File: config.mk
export PLATFORM = ihp-sg13g2
export DESIGN_NAME = mem_port_arbiter
export DESIGN_NICKNAME = d
export VERILOG_FILES = /design/src/rtl/mem_port_arbiter.sv
export SDC_FILE = /design/constraint.sdc
export NUM_CORES = 1
export LEC_CHECK = 0
export BUFFER_PORTS_ARGS = -buffer_cell sg13g2_buf_2
export CORE_ASPECT_RATIO = 0.5
export CORE_UTILIZATION = 35
export DETAILED_ROUTE_END_ITERATION = 7
export HOLD_SLACK_MARGIN = 0.06
export PLACE_DENSITY = 0.62
export RECOVER_POWER = 100
export SLEW_MARGIN = 5
export SYNTH_ARGS = -nofsm -noshare
export SYNTH_HDL_FRONTEND = slang
export SYNTH_SLANG_ARGS = --single-unit
File: constraint.sdc
create_clock -name clk -period 0.9 [get_ports clk]
set_input_delay 0 -clock clk [delete_from_list [all_inputs] [get_ports clk]]
set_output_delay 0 -clock clk [all_outputs]
set_load 0.03 [all_outputs]
File: src/rtl/mem_port_arbiter.sv
// mem_port_arbiter
//   Shares one memory port between instruction fetch (requester 0) and load/store
//   (requester 1). Drives the select line of the 2:1 address mux, registers the winning
//   address and write enable, runs the request/ack handshake with memory, and aborts an
//   access that never receives an ack.
//
//   Build option: define ROUND_ROBIN_EN for alternating priority on ties. Without it
//   load/store always wins a tie.
//
// Parameters
//   AW       address width
//   TIMEOUT  cycles in a serve state without mem_ack before abort (0 disables)
//   TCW      watchdog counter width, 2**TCW must exceed TIMEOUT
//
// Ports
//   clk, rst_n       clock (rising edge), asynchronous active-low reset
//   req0, addr0      fetch request (level) and address
//   req1, addr1, we1 load/store request (level), address, write flag
//   mem_ack          memory completes the current access (1-cycle pulse)
//   sel              mux select, 0 = fetch, 1 = load/store
//   mem_req          access in progress toward memory
//   mem_addr, mem_we registered address / write enable of the current access
//   gnt0, gnt1       1-cycle pulse: request accepted, address captured
//   done0, done1     1-cycle pulse: access finished (ack or timeout)
//   err              1-cycle pulse alongside donex when the watchdog fired
module mem_port_arbiter #(
  parameter int unsigned AW      = 32,
  parameter int unsigned TIMEOUT = 64,
  parameter int unsigned TCW     = 7
) (
  input  logic          clk,
  input  logic          rst_n,
  input  logic          req0,
  input  logic [AW-1:0] addr0,
  input  logic          req1,
  input  logic [AW-1:0] addr1,
  input  logic          we1,
  input  logic          mem_ack,
  output logic          sel,
  output logic          mem_req,
  output logic [AW-1:0] mem_addr,
  output logic          mem_we,
  output logic          gnt0,
  output logic          gnt1,
  output logic          done0,
  output logic          done1,
  output logic          err
);

  typedef enum logic [1:0] {StIdle, StServe0, StServe1} state_e;

  state_e         state_q;
  logic [TCW-1:0] wd_q;
  logic           win1;
  logic           any_req;
  logic           wd_limit;

`ifdef ROUND_ROBIN_EN
  // 1: load/store wins the next tie; always favours the requester not granted last.
  logic prio_q;
  assign win1 = req1 & (~req0 | prio_q);
`else
  assign win1 = req1;
`endif

  assign any_req  = req0 | req1;
  assign wd_limit = (TIMEOUT != 0) && (wd_q == TCW'(TIMEOUT - 1));

  always_ff @(posedge clk or negedge rst_n) begin
    if (!rst_n) begin
      state_q  <= StIdle;
      wd_q     <= '0;
      sel      <= 1'b0;
      mem_req  <= 1'b0;
      mem_addr <= '0;
      mem_we   <= 1'b0;
      gnt0     <= 1'b0;
      gnt1     <= 1'b0;
      done0    <= 1'b0;
      done1    <= 1'b0;
      err      <= 1'b0;
`ifdef ROUND_ROBIN_EN
      prio_q   <= 1'b1;
`endif
    end else begin
      gnt0  <= 1'b0;
      gnt1  <= 1'b0;
      done0 <= 1'b0;
      done1 <= 1'b0;
      err   <= 1'b0;
      unique case (state_q)
        StIdle: begin
          // mem_ack here is stray and deliberately ignored; sel keeps its last value.
          if (any_req) begin
            state_q  <= win1 ? StServe1 : StServe0;
            sel      <= win1;
            mem_req  <= 1'b1;
            mem_addr <= win1 ? addr1 : addr0;
            mem_we   <= win1 & we1;
            gnt0     <= ~win1;
            gnt1     <= win1;
            wd_q     <= '0;
`ifdef ROUND_ROBIN_EN
            prio_q   <= ~win1;
`endif
          end
        end
        StServe0, StServe1: begin
          // An ack arriving on the limit cycle takes precedence over the timeout.
          if (mem_ack || wd_limit) begin
            state_q <= StIdle;
            mem_req <= 1'b0;
            mem_we  <= 1'b0;
            wd_q    <= '0;
            done0   <= (state_q == StServe0);
            done1   <= (state_q == StServe1);
            err     <= ~mem_ack;
          end else if (TIMEOUT != 0) begin
            wd_q <= wd_q + TCW'(1);
          end
        end
        default: state_q <= StIdle;
      endcase
    end
  end

endmodule

==> flow_summary_export.csv, run 1 <==
group,metric,value,unit
power_and_ir_drop,power_density,1330,mW/mm2
yosys,ys_seq_area_share,56.8,%
clock_network,numCtsBuffers,9,
setup_path,worst_ep_arrival_time,0.95,ns
sta,min_period,0.894,ns
cells_and_area,postLayoutCellArea,0.00641,mm2
setup_path,max_stage_delay,0.20,ns
grt,grt_busiest_layer,"Metal2",
clock_network,cts_sinks,49,
grt,grt_antenna_before_repair,0,
setup_path,cp_max_fo,8,
yosys,ys_seq_elements,49,
cells_and_area,regMostFlops,"mem_addr",
power_and_ir_drop,power,8.51,mW
setup_path,critPathKind,"reg -> reg",
floorplanning,dieArea,0.0214,mm2
floorplanning,taps,0,
floorplanning,num_rows,20,
route,drt-initial-drc-count,66,
grt,grt_util_metal3,8.30,%
setup_path,required,0.96,ns
cells_and_area,multi_input_area,0.00171,mm2
sta,fin_crit_sh,99.4,%
route,dr_wl_metal4,97,um
yosys,synth_area,0.00422,mm2
grt,grt_usage,6.33,%
yosys,synth.largest_area_cell,"dfrbpq_1",
floorplanning,die_w,190,um
status,status,"finished, final reports clean",
yosys,syn_inst,250,
route,wl,10200,um
route,wl_metal2,6630,um
cells_and_area,instances_no_fill,434,
cells_and_area,largest_reg_flops,32,
grt,grt_pass1_wl,15400,um
grt,grt-ovfl-total,0,
grt,grt_max_degree,9,
sta,finalHoldViolCount,0,
yosys,synthDominantCellAreaShare,56.8,%
route,wire_per_inst,23.4,um
placement,gp_congestion,0.446,
grt,grt_pass1_vias,2276,
sta,skew,0.00207,ns
cells_and_area,nFillCells,663,
clock_network,path_clk_slew,0.03,ns
clock_network,root_buffer,"buf_8",
power_and_ir_drop,leakagePower,381,nW
sta,fanout_violations,0,
floorplanning,start_util,36.0,%
setup_path,crit_slowest_cell,"dfrbpq_2",
route,postRouteAntennaNets,0,
setup_path,crit_path_end_kind,"flop",
sta,worstMarginPinSlew,0.230,ns
floorplanning,die_h,113,um
yosys,synth_fp_nets,320,
route,dr_total_vias,2270,
yosys,syn_avg_cell_area,16.9,um2
setup_path,path_cells,"xnor2_1 > nor2_2 > buf_8 > a21o_1 > a21o_1",
sta,slew_violations,0,
yosys,ys_warn_count,1,
route,drc,0,
route,first_pass_iters,4,
sta,slew-limit-headroom,90.8,%
floorplanning,num_io_pins,110,
placement,dp_hpwl,7970,um
grt,grt.metal2_usage,18.4,%
cells_and_area,drive_above_1_share,30.2,%
cells_and_area,top_regs,"mem_addr: 32 flops, wd_q: 7 flops, state_q: 2 flops",
grt,metal4_usage,0,%
cells_and_area,final-seq-area,0.00241,mm2
placement,dp.cells,385,
sta,setup_violations,0,
setup_path,cp-start-kind,"flop",
clock_network,ctsLongestPathBuffers,2,
placement,dpl-instance-area,0.00542,mm2
sta,rsz0062_at_grt,"yes",
hold_path,hp-class,"in -> reg",
cells_and_area,layout.nets,499,
route,dr_wl_metal3,3430,um
cells_and_area,syn2layout_area_growth,51.8,%
setup_path,cp_common_cell,"a21o_1",
run,drv_cap,0,
clock_network,clk_latency,0.17,ns
power_and_ir_drop,ir_drop,5.91,mV
floorplanning,core_area,0.0117,mm2
cells_and_area,antenna_cells,0,
clock_network,htree_levels,3,
yosys,ys_top_cells_by_area,"dfrbpq_1, a21oi_1, nor2b_1, nor2_1, o21ai_1",
route,vias_per_cell,5.23,
sta,fmax,1120,MHz
yosys,synth_cell_types,24,
clock_network,cts_tree,"done",
placement,io_buffers,109,
## routing by layer
metal | share of wire (%) | up-vias
Metal2 | 65 | 997
Metal4 | 0.96 | 0
Metal1 | - | 1251
Metal5 | 0 | -
Metal3 | 34 | 22
## worst max-delay path: cells and delay by family (launching register included)
kind	cells	cell delay (ns)
AO/OA/AOI/OAI	2	0.22
XOR/XNOR	1	0.19
buffers and inverters	1	0.09
flip-flops	1	0.20
AND/OR/NAND/NOR	1	0.08
## report_power, final
part | total, mW | internal (mW) | switching, mW
combinational | 2.89 | 1.23 | 1.66
sequential | 4.31 | 4.03 | 0.280
clock | 1.31 | 0.759 | 0.554
total | 8.51 | 6.02 | 2.49
## timing repair
action                                  in CTS  in global routing
pin swaps                                    3                  7
hold buffers                                26                  0
setup buffers                                2                  5
endpoints found under the setup margin      12                 38
resized for setup                            7                 44
hold endpoints to repair                    26                  0
## placed cells by master (no fill, tap or decap), drive strengths merged, types with 5 or more instances in the layout
cell type    count
nor3             5
nand2            7
nor2b           35
nor2            37
inv             12
dfrbpq          49
a21o             5
dlygate4sd3     26
a21oi           67
buf            167
o21ai           10
## metrics by stage
stage / hold WS [ns] / setup WS [ns] / utilization, % / TNS, ns
floorplan: 0.0970 / 0.00467 / - / 0
global placement: 0.209 / 0.000170 / 46.2 / 0
detailed placement: 0.217 / -0.0229 / 46.2 / -0.0701
CTS: 0.0616 / -0.000283 / 52.3 / -0.000283
global route: 0.0711 / -0.0472 / 54.7 / -0.592
finish: 0.0615 / 0.00572 / 54.7 / 0
## worst paths after layout
kind                            cells past startpoint                    from                  endpoint  slack (ns)
worst max-delay path                                5  state_q[1]$_DFFE_PN0P_       wd_q[3]$_DFFE_PN0P_       0.006
max in group asynchronous                           3                   rst_n  mem_addr[18]$_DFFE_PN0P_        0.30
worst min register to register                      1     wd_q[6]$_DFFE_PN0P_             err$_DFF_PN0_        0.26
min in group asynchronous                           1                   rst_n  mem_addr[28]$_DFFE_PN0P_        0.14
worst max register to register                      5  state_q[1]$_DFFE_PN0P_       wd_q[3]$_DFFE_PN0P_       0.006
worst min-delay path                                3               addr1[29]  mem_addr[29]$_DFFE_PN0P_        0.06
## cell usage after synthesis, drive strengths merged
library cell	number
or2	3
and4	2
nand2	7
o21ai	10
and2	3
nor3	5
a22oi	1
nor2	37
dfrbpq	49
a21o	5
a21oi	67
inv	5
nand2b	2
nand3	1
buf	16
xnor2	1
nor2b	35
nand4	1
## area by class of cell
type / count / share of cell area, %
Sequential cell: 49 / 37.6
Timing Repair Buffer: 184 / 31.4
Multi-Input combinational cell: 180 / 26.7
Clock buffer: 9 / 3.31
Clock inverter: 7 / 0.594
Inverter: 5 / 0.424
## cells by family after synthesis
kind of cell | Yosys count | share of synthesized area (%)
and+or+nand+nor | 96 | 19.2
AOI/OAI and AO/OA | 83 | 18.3
DFF | 49 | 56.8
buffers and inverters | 21 | 5.28
xor gates and xnor gates | 1 | 0.344
(Power assumes the default switching activity.)
==> inputs of run 2 (changes only) <==
Settings changed: SLEW_MARGIN 5 to default.
Clock period 0.9 ns to 0.8 ns, I/O delays scaled along.
==> run 2 against run 1 <==
Net effect:
- the flow now finishes with violations (negative setup slack)
- cell area is 5.3% higher
- worst hold slack better by 0.0069 ns
- clock-buffer cell count stayed put
- critical path type unchanged
- critical endpoint is now wd_q[2]$_DFFE_PN0P_
==> flow_summary_export.csv, run 2 (same netlist as run 1, synthesis figures left out) <==
group,metric,value,unit
sta,setup_violations,44,
floorplanning,num_rows,20,
grt,grt_pass1_wl,16000,um
route,wl,10600,um
setup_path,reg2reg_setup_slack,-0.09,ns
grt,grt_pass1_vias,2360,
hold_path,hp-class,"in -> reg",
clock_network,ctsLongestPathBuffers,2,
grt,grt_antenna_before_repair,0,
power_and_ir_drop,ir_drop,6.93,mV
route,drc,0,
cells_and_area,syn2layout_area_growth,59.8,%
sta,fmax,1120,MHz
setup_path,crit_path_end_kind,"flop",
clock_network,numCtsBuffers,9,
setup_path,cp_max_fo,3,
power_and_ir_drop,leakagePower,366,nW
sta,rsz0062_at_grt,"yes",
setup_path,worst_ep_arrival_time,0.94,ns
route,postRouteAntennaNets,0,
status,status,"finished with violations",
route,dr_total_vias,2319,
clock_network,path_clk_slew,0.03,ns
route,drt-initial-drc-count,94,
sta,slew_violations,0,
placement,dpl-instance-area,0.00561,mm2
cells_and_area,regMostFlops,"mem_addr",
sta,fin_crit_sh,111,%
power_and_ir_drop,power,10.1,mW
sta,slew-limit-headroom,90.8,%
placement,pre_cts_ws,-0.128,ns
run,drv_cap,0,
placement,dp_hpwl,8000,um
clock_network,htree_levels,3,
clock_network,cts_tree,"done",
setup_path,critPathKind,"reg -> reg",
grt,grt-ovfl-total,0,
cells_and_area,postLayoutCellArea,0.00675,mm2
route,vias_per_cell,5.29,
sta,finalHoldViolCount,0,
status,violations,"negative setup slack",
floorplanning,taps,0,
floorplanning,start_util,36.0,%
power_and_ir_drop,power_density,1500,mW/mm2
sta,min_period,0.890,ns
sta,whs,0.0684,ns
placement,gp_congestion,0.443,
cells_and_area,antenna_cells,0,
cells_and_area,layout.nets,503,
clock_network,clk_latency,0.17,ns
sta,setup_slack,-0.0895,ns
setup_path,required,0.85,ns
route,wire_per_inst,24.2,um
setup_path,cp-start-kind,"flop",
route,first_pass_iters,4,
floorplanning,die_w,190,um
cells_and_area,largest_reg_flops,32,
cells_and_area,drive_above_1_share,40.2,%
sta,fanout_violations,0,
grt,grt_usage,6.52,%
sta,skew,0.00267,ns
floorplanning,dieArea,0.0214,mm2
placement,io_buffers,109,
floorplanning,num_io_pins,110,
grt,grt_max_degree,9,
cells_and_area,top_regs,"mem_addr: 32 flops, wd_q: 7 flops, state_q: 2 flops",
clock_network,root_buffer,"buf_8",
cells_and_area,final_cell_mix,"buf_2, buf_1, dfrbpq_1",
sta,worstMarginPinSlew,0.232,ns
cells_and_area,final_common_cell,"buf_2",
floorplanning,die_h,113,um
clock_network,cts_sinks,49,
floorplanning,core_area,0.0117,mm2
-- run 2: changes by cell type in the layout (fill, tap and decap cells not counted), sizes merged --
cell,delta
buf,+12
dlygate4sd3,-8
-- run 2: worst max-delay path: stages (launching register included) --
cell and delay [ns]:
dfrbpq_2 0.19, buf_1 0.08, and2_1 0.08, a21o_1 0.15, buf_2 0.11, o21ai_1 0.10
o21ai_1 0.06
-- run 2: final cells by class --
cell class / count / area [um2]
Timing Repair Buffer: 188 / 2170
Sequential cell: 49 / 2410
Multi-Input combinational cell: 180 / 1890
Clock inverter: 7 / 38.1
Clock buffer: 9 / 212
Inverter: 5 / 27.2
Fill cell: 651 / 4970
-- run 2: path summary, 6_finish.rpt --
check | from | end | depth (start not counted)
setup / recovery | state_q[1]$_DFFE_PN0P_ | wd_q[2]$_DFFE_PN0P_ | 6
hold / removal | addr1[17] | mem_addr[17]$_DFFE_PN0P_ | 3
setup reg to reg | state_q[1]$_DFFE_PN0P_ | wd_q[2]$_DFFE_PN0P_ | 6
hold reg to reg | wd_q[6]$_DFFE_PN0P_ | err$_DFF_PN0_ | 1
max in group asynchronous | rst_n | mem_addr[30]$_DFFE_PN0P_ | 3
min in group asynchronous | rst_n | mem_addr[28]$_DFFE_PN0P_ | 2
-- run 2: power breakdown --
part           total [mW]  switching [mW]  internal [mW]
sequential           4.89           0.361           4.53
combinational        3.75            2.05           1.69
clock                1.46           0.610          0.854
-- run 2: through the flow --
step                      setup TNS [ns]  utilization [%]  std cells
final                              -2.62             57.6        438
after CTS                          -1.74             56.2        433
after floorplan                    -1.61                -        250
after detailed placement           -2.55             47.9        392
after global placement             -1.30             47.9        392
after global routing               -4.90             57.6        438
-- run 2: per-layer routing --
| layer | part of all wire (%) | wire length, um | global-route usage, % | vias up |
|---|---|---|---|---|
| Metal5 | 0 | 0 | 0 | - |
| Metal4 | 1.4 | 146 | 0 | 0 |
| Metal3 | 31 | 3250 | 7.65 | 24 |
| Metal2 | 68 | 7220 | 20.2 | 1041 |
| Metal1 | - | - | - | 1254 |
-- run 2: timing repair --
| item | 4_1_cts | 5_1_grt |
|---|---|---|
| pin swaps | 12 | 7 |
| gates resized for setup | 59 | 30 |
| hold endpoints to repair | 18 | 0 |
| hold buffers | 18 | 0 |
| endpoints found under the setup margin | 46 | 46 |
| setup buffers | 7 | 5 |
==> inputs of run 3 (changes only) <==
Settings changed: HOLD_SLACK_MARGIN 0.06 to default, SKIP_CTS_REPAIR_TIMING from default to 1.
==> run 3 against run 2 <==
Net effect:
- the run still ends with negative setup slack unresolved
- die area did not move
- combinational power fell by 4%
- global-route usage shrank 0.63 points
- fmax decreased by 1.0%
- via count shrank 5.7%
- clock skew is essentially flat
- worst setup slack got worse by 0.0094 ns
- register-to-register slack is essentially flat
- clock-buffer cell count unchanged
- sequential power is essentially flat
- critical path depth fell by 1
- cell area fell by 5.2%
==> flow_summary_export.csv, run 3 (same netlist as run 1, synthesis figures left out) <==
group,metric,value,unit
route,wl,10100,um
cells_and_area,drive_above_1_share,39.9,%
setup_path,worst_ep_arrival_time,0.95,ns
floorplanning,num_rows,20,
hold_path,holdCritStartpoint,"addr1[29]",
sta,min_period,0.899,ns
floorplanning,core_area,0.0117,mm2
sta,fanout_violations,0,
floorplanning,dieArea,0.0214,mm2
clock_network,ctsLongestPathBuffers,2,
sta,setup_violations,46,
cells_and_area,nFillCells,675,
clock_network,cts_tree,"done",
sta,worstMarginPinSlew,0.247,ns
placement,dp.cells,392,
power_and_ir_drop,power_density,1560,mW/mm2
sta,setup_slack,-0.0989,ns
route,wl_metal2,6900,um
run,drv_cap,0,
setup_path,required,0.85,ns
clock_network,clk_latency,0.17,ns
sta,skew,0.00219,ns
setup_path,cp_common_cell,"o21ai_1",
floorplanning,start_util,36.0,%
clock_network,root_buffer,"buf_8",
floorplanning,die_h,113,um
cells_and_area,final_common_cell,"buf_1",
hold_path,hold_end,"mem_addr[29]$_DFFE_PN0P_",
setup_path,crit_path_end_kind,"flop",
floorplanning,die_w,190,um
cells_and_area,instances_no_fill,416,
setup_path,reg2reg_depth,5,
setup_path,max_stage_delay,0.20,ns
clock_network,numCtsBuffers,9,
cells_and_area,postLayoutCellArea,0.00640,mm2
sta,slew_violations,0,
route,first_pass_iters,4,
grt,grt_pass1_wl,14500,um
setup_path,critPathKind,"reg -> reg",
route,dr_total_vias,2187,
sta,slew-limit-headroom,90.1,%
cells_and_area,layout.nets,481,
placement,io_buffers,109,
clock_network,path_clk_slew,0.03,ns
setup_path,crit_slowest_cell,"dfrbpq_2",
cells_and_area,top_regs,"mem_addr: 32 flops, wd_q: 7 flops, state_q: 2 flops",
setup_path,r2r_start,"state_q[0]$_DFFE_PN0P_",
grt,grt_max_degree,9,
route,dr_wl_metal4,69,um
grt,grt-ovfl-total,0,
status,status,"finished with violations",
placement,gp_congestion,0.443,
placement,dpl-instance-area,0.00561,mm2
route,drt-initial-drc-count,67,
clock_network,htree_levels,3,
power_and_ir_drop,leakagePower,381,nW
grt,grt_antenna_before_repair,0,
cells_and_area,antenna_cells,0,
clock_network,cts_sinks,49,
sta,fin_crit_sh,112,%
floorplanning,num_io_pins,110,
sta,setup-tns-final,-2.71,ns
grt,grt_pass1_vias,2185,
setup_path,cp_max_fo,4,
grt,grt_usage,5.90,%
power_and_ir_drop,power,9.98,mW
power_and_ir_drop,ir_drop,10.7,mV
placement,pre_cts_ws,-0.128,ns
route,dr_wl_metal3,3150,um
sta,rsz0062_at_grt,"yes",
setup_path,path_cells,"xnor2_1 > buf_2 > nor3_2 > o21ai_1 > o21ai_1",
cells_and_area,largest_reg_flops,32,
cells_and_area,final_cell_mix,"buf_1, buf_2, a21oi_1",
sta,finalHoldViolCount,0,
status,violations,"negative setup slack",
sta,fmax,1110,MHz
setup_path,reg2reg_setup_slack,-0.1,ns
route,wire_per_inst,24.3,um
setup_path,rr_endpoint,"wd_q[4]$_DFFE_PN0P_",
setup_path,cp-start-kind,"flop",
route,postRouteAntennaNets,0,
cells_and_area,syn2layout_area_growth,51.5,%
hold_path,whs_path_depth,3,
route,vias_per_cell,5.26,
route,drc,0,
floorplanning,taps,0,
placement,dp_hpwl,8000,um
hold_path,hp-class,"in -> reg",
cells_and_area,regMostFlops,"mem_addr",
-- run 3: changes by cell type in the layout (fill, tap and decap cells not counted), sizes merged --
cell and delta:
buf -4, dlygate4sd3 -18
-- run 3: critical path, delay by kind of cell, from the launching register on --
family | cells | cell delay, ns
flops | 1 | 0.20
simple gates | 1 | 0.04
xor+xnor | 1 | 0.20
buf+inv | 1 | 0.17
compound gates | 2 | 0.16
-- run 3: worst max-delay path by stage --
stage	to	depth (start not counted)	start	slack [ns]
detailed placement	wd_q[3]$_DFFE_PN0P_	4	state_q[1]$_DFFE_PN0P_	-0.13
global route	wd_q[4]$_DFFE_PN0P_	5	state_q[0]$_DFFE_PN0P_	-0.17
finish	wd_q[4]$_DFFE_PN0P_	5	state_q[0]$_DFFE_PN0P_	-0.1
global placement	wd_q[3]$_DFFE_PN0P_	4	state_q[1]$_DFFE_PN0P_	-0.06
CTS	wd_q[3]$_DFFE_PN0P_	4	state_q[1]$_DFFE_PN0P_	-0.14
floorplan	done1$_DFF_PN0_	5	wd_q[2]$_DFFE_PN0P_	-0.09
-- run 3: metal layers --
metal	up-vias	global-route usage, %	part of all wire, %
Metal5	-	0	0
Metal2	960	17.9	68
Metal3	22	7.20	31
Metal4	0	0	0.68
Metal1	1205	-	-
-- run 3: metrics by stage --
stage                     hold WS (ns)  util, %
final                           0.0461     54.6
after CTS                       0.0382     50.0
after floorplan                 0.0970        -
after detailed placement         0.219     47.9
after global placement           0.210     47.9
after global routing            0.0324     54.6
-- run 3: where the power goes --
group          switching, mW  internal (mW)
sequential             0.360           4.53
combinational           2.01           1.60
clock                  0.618          0.854
-- run 3: cell type report --
class | count | area, um2 | area share, %
clock buffer | 9 | 212 | 3.32
clock inverter | 7 | 38.1 | 0.595
multi-input combinational | 180 | 1860 | 29.0
sequential | 49 | 2410 | 37.6
timing repair buffer | 166 | 1860 | 29.0
inverter | 5 | 27.2 | 0.425
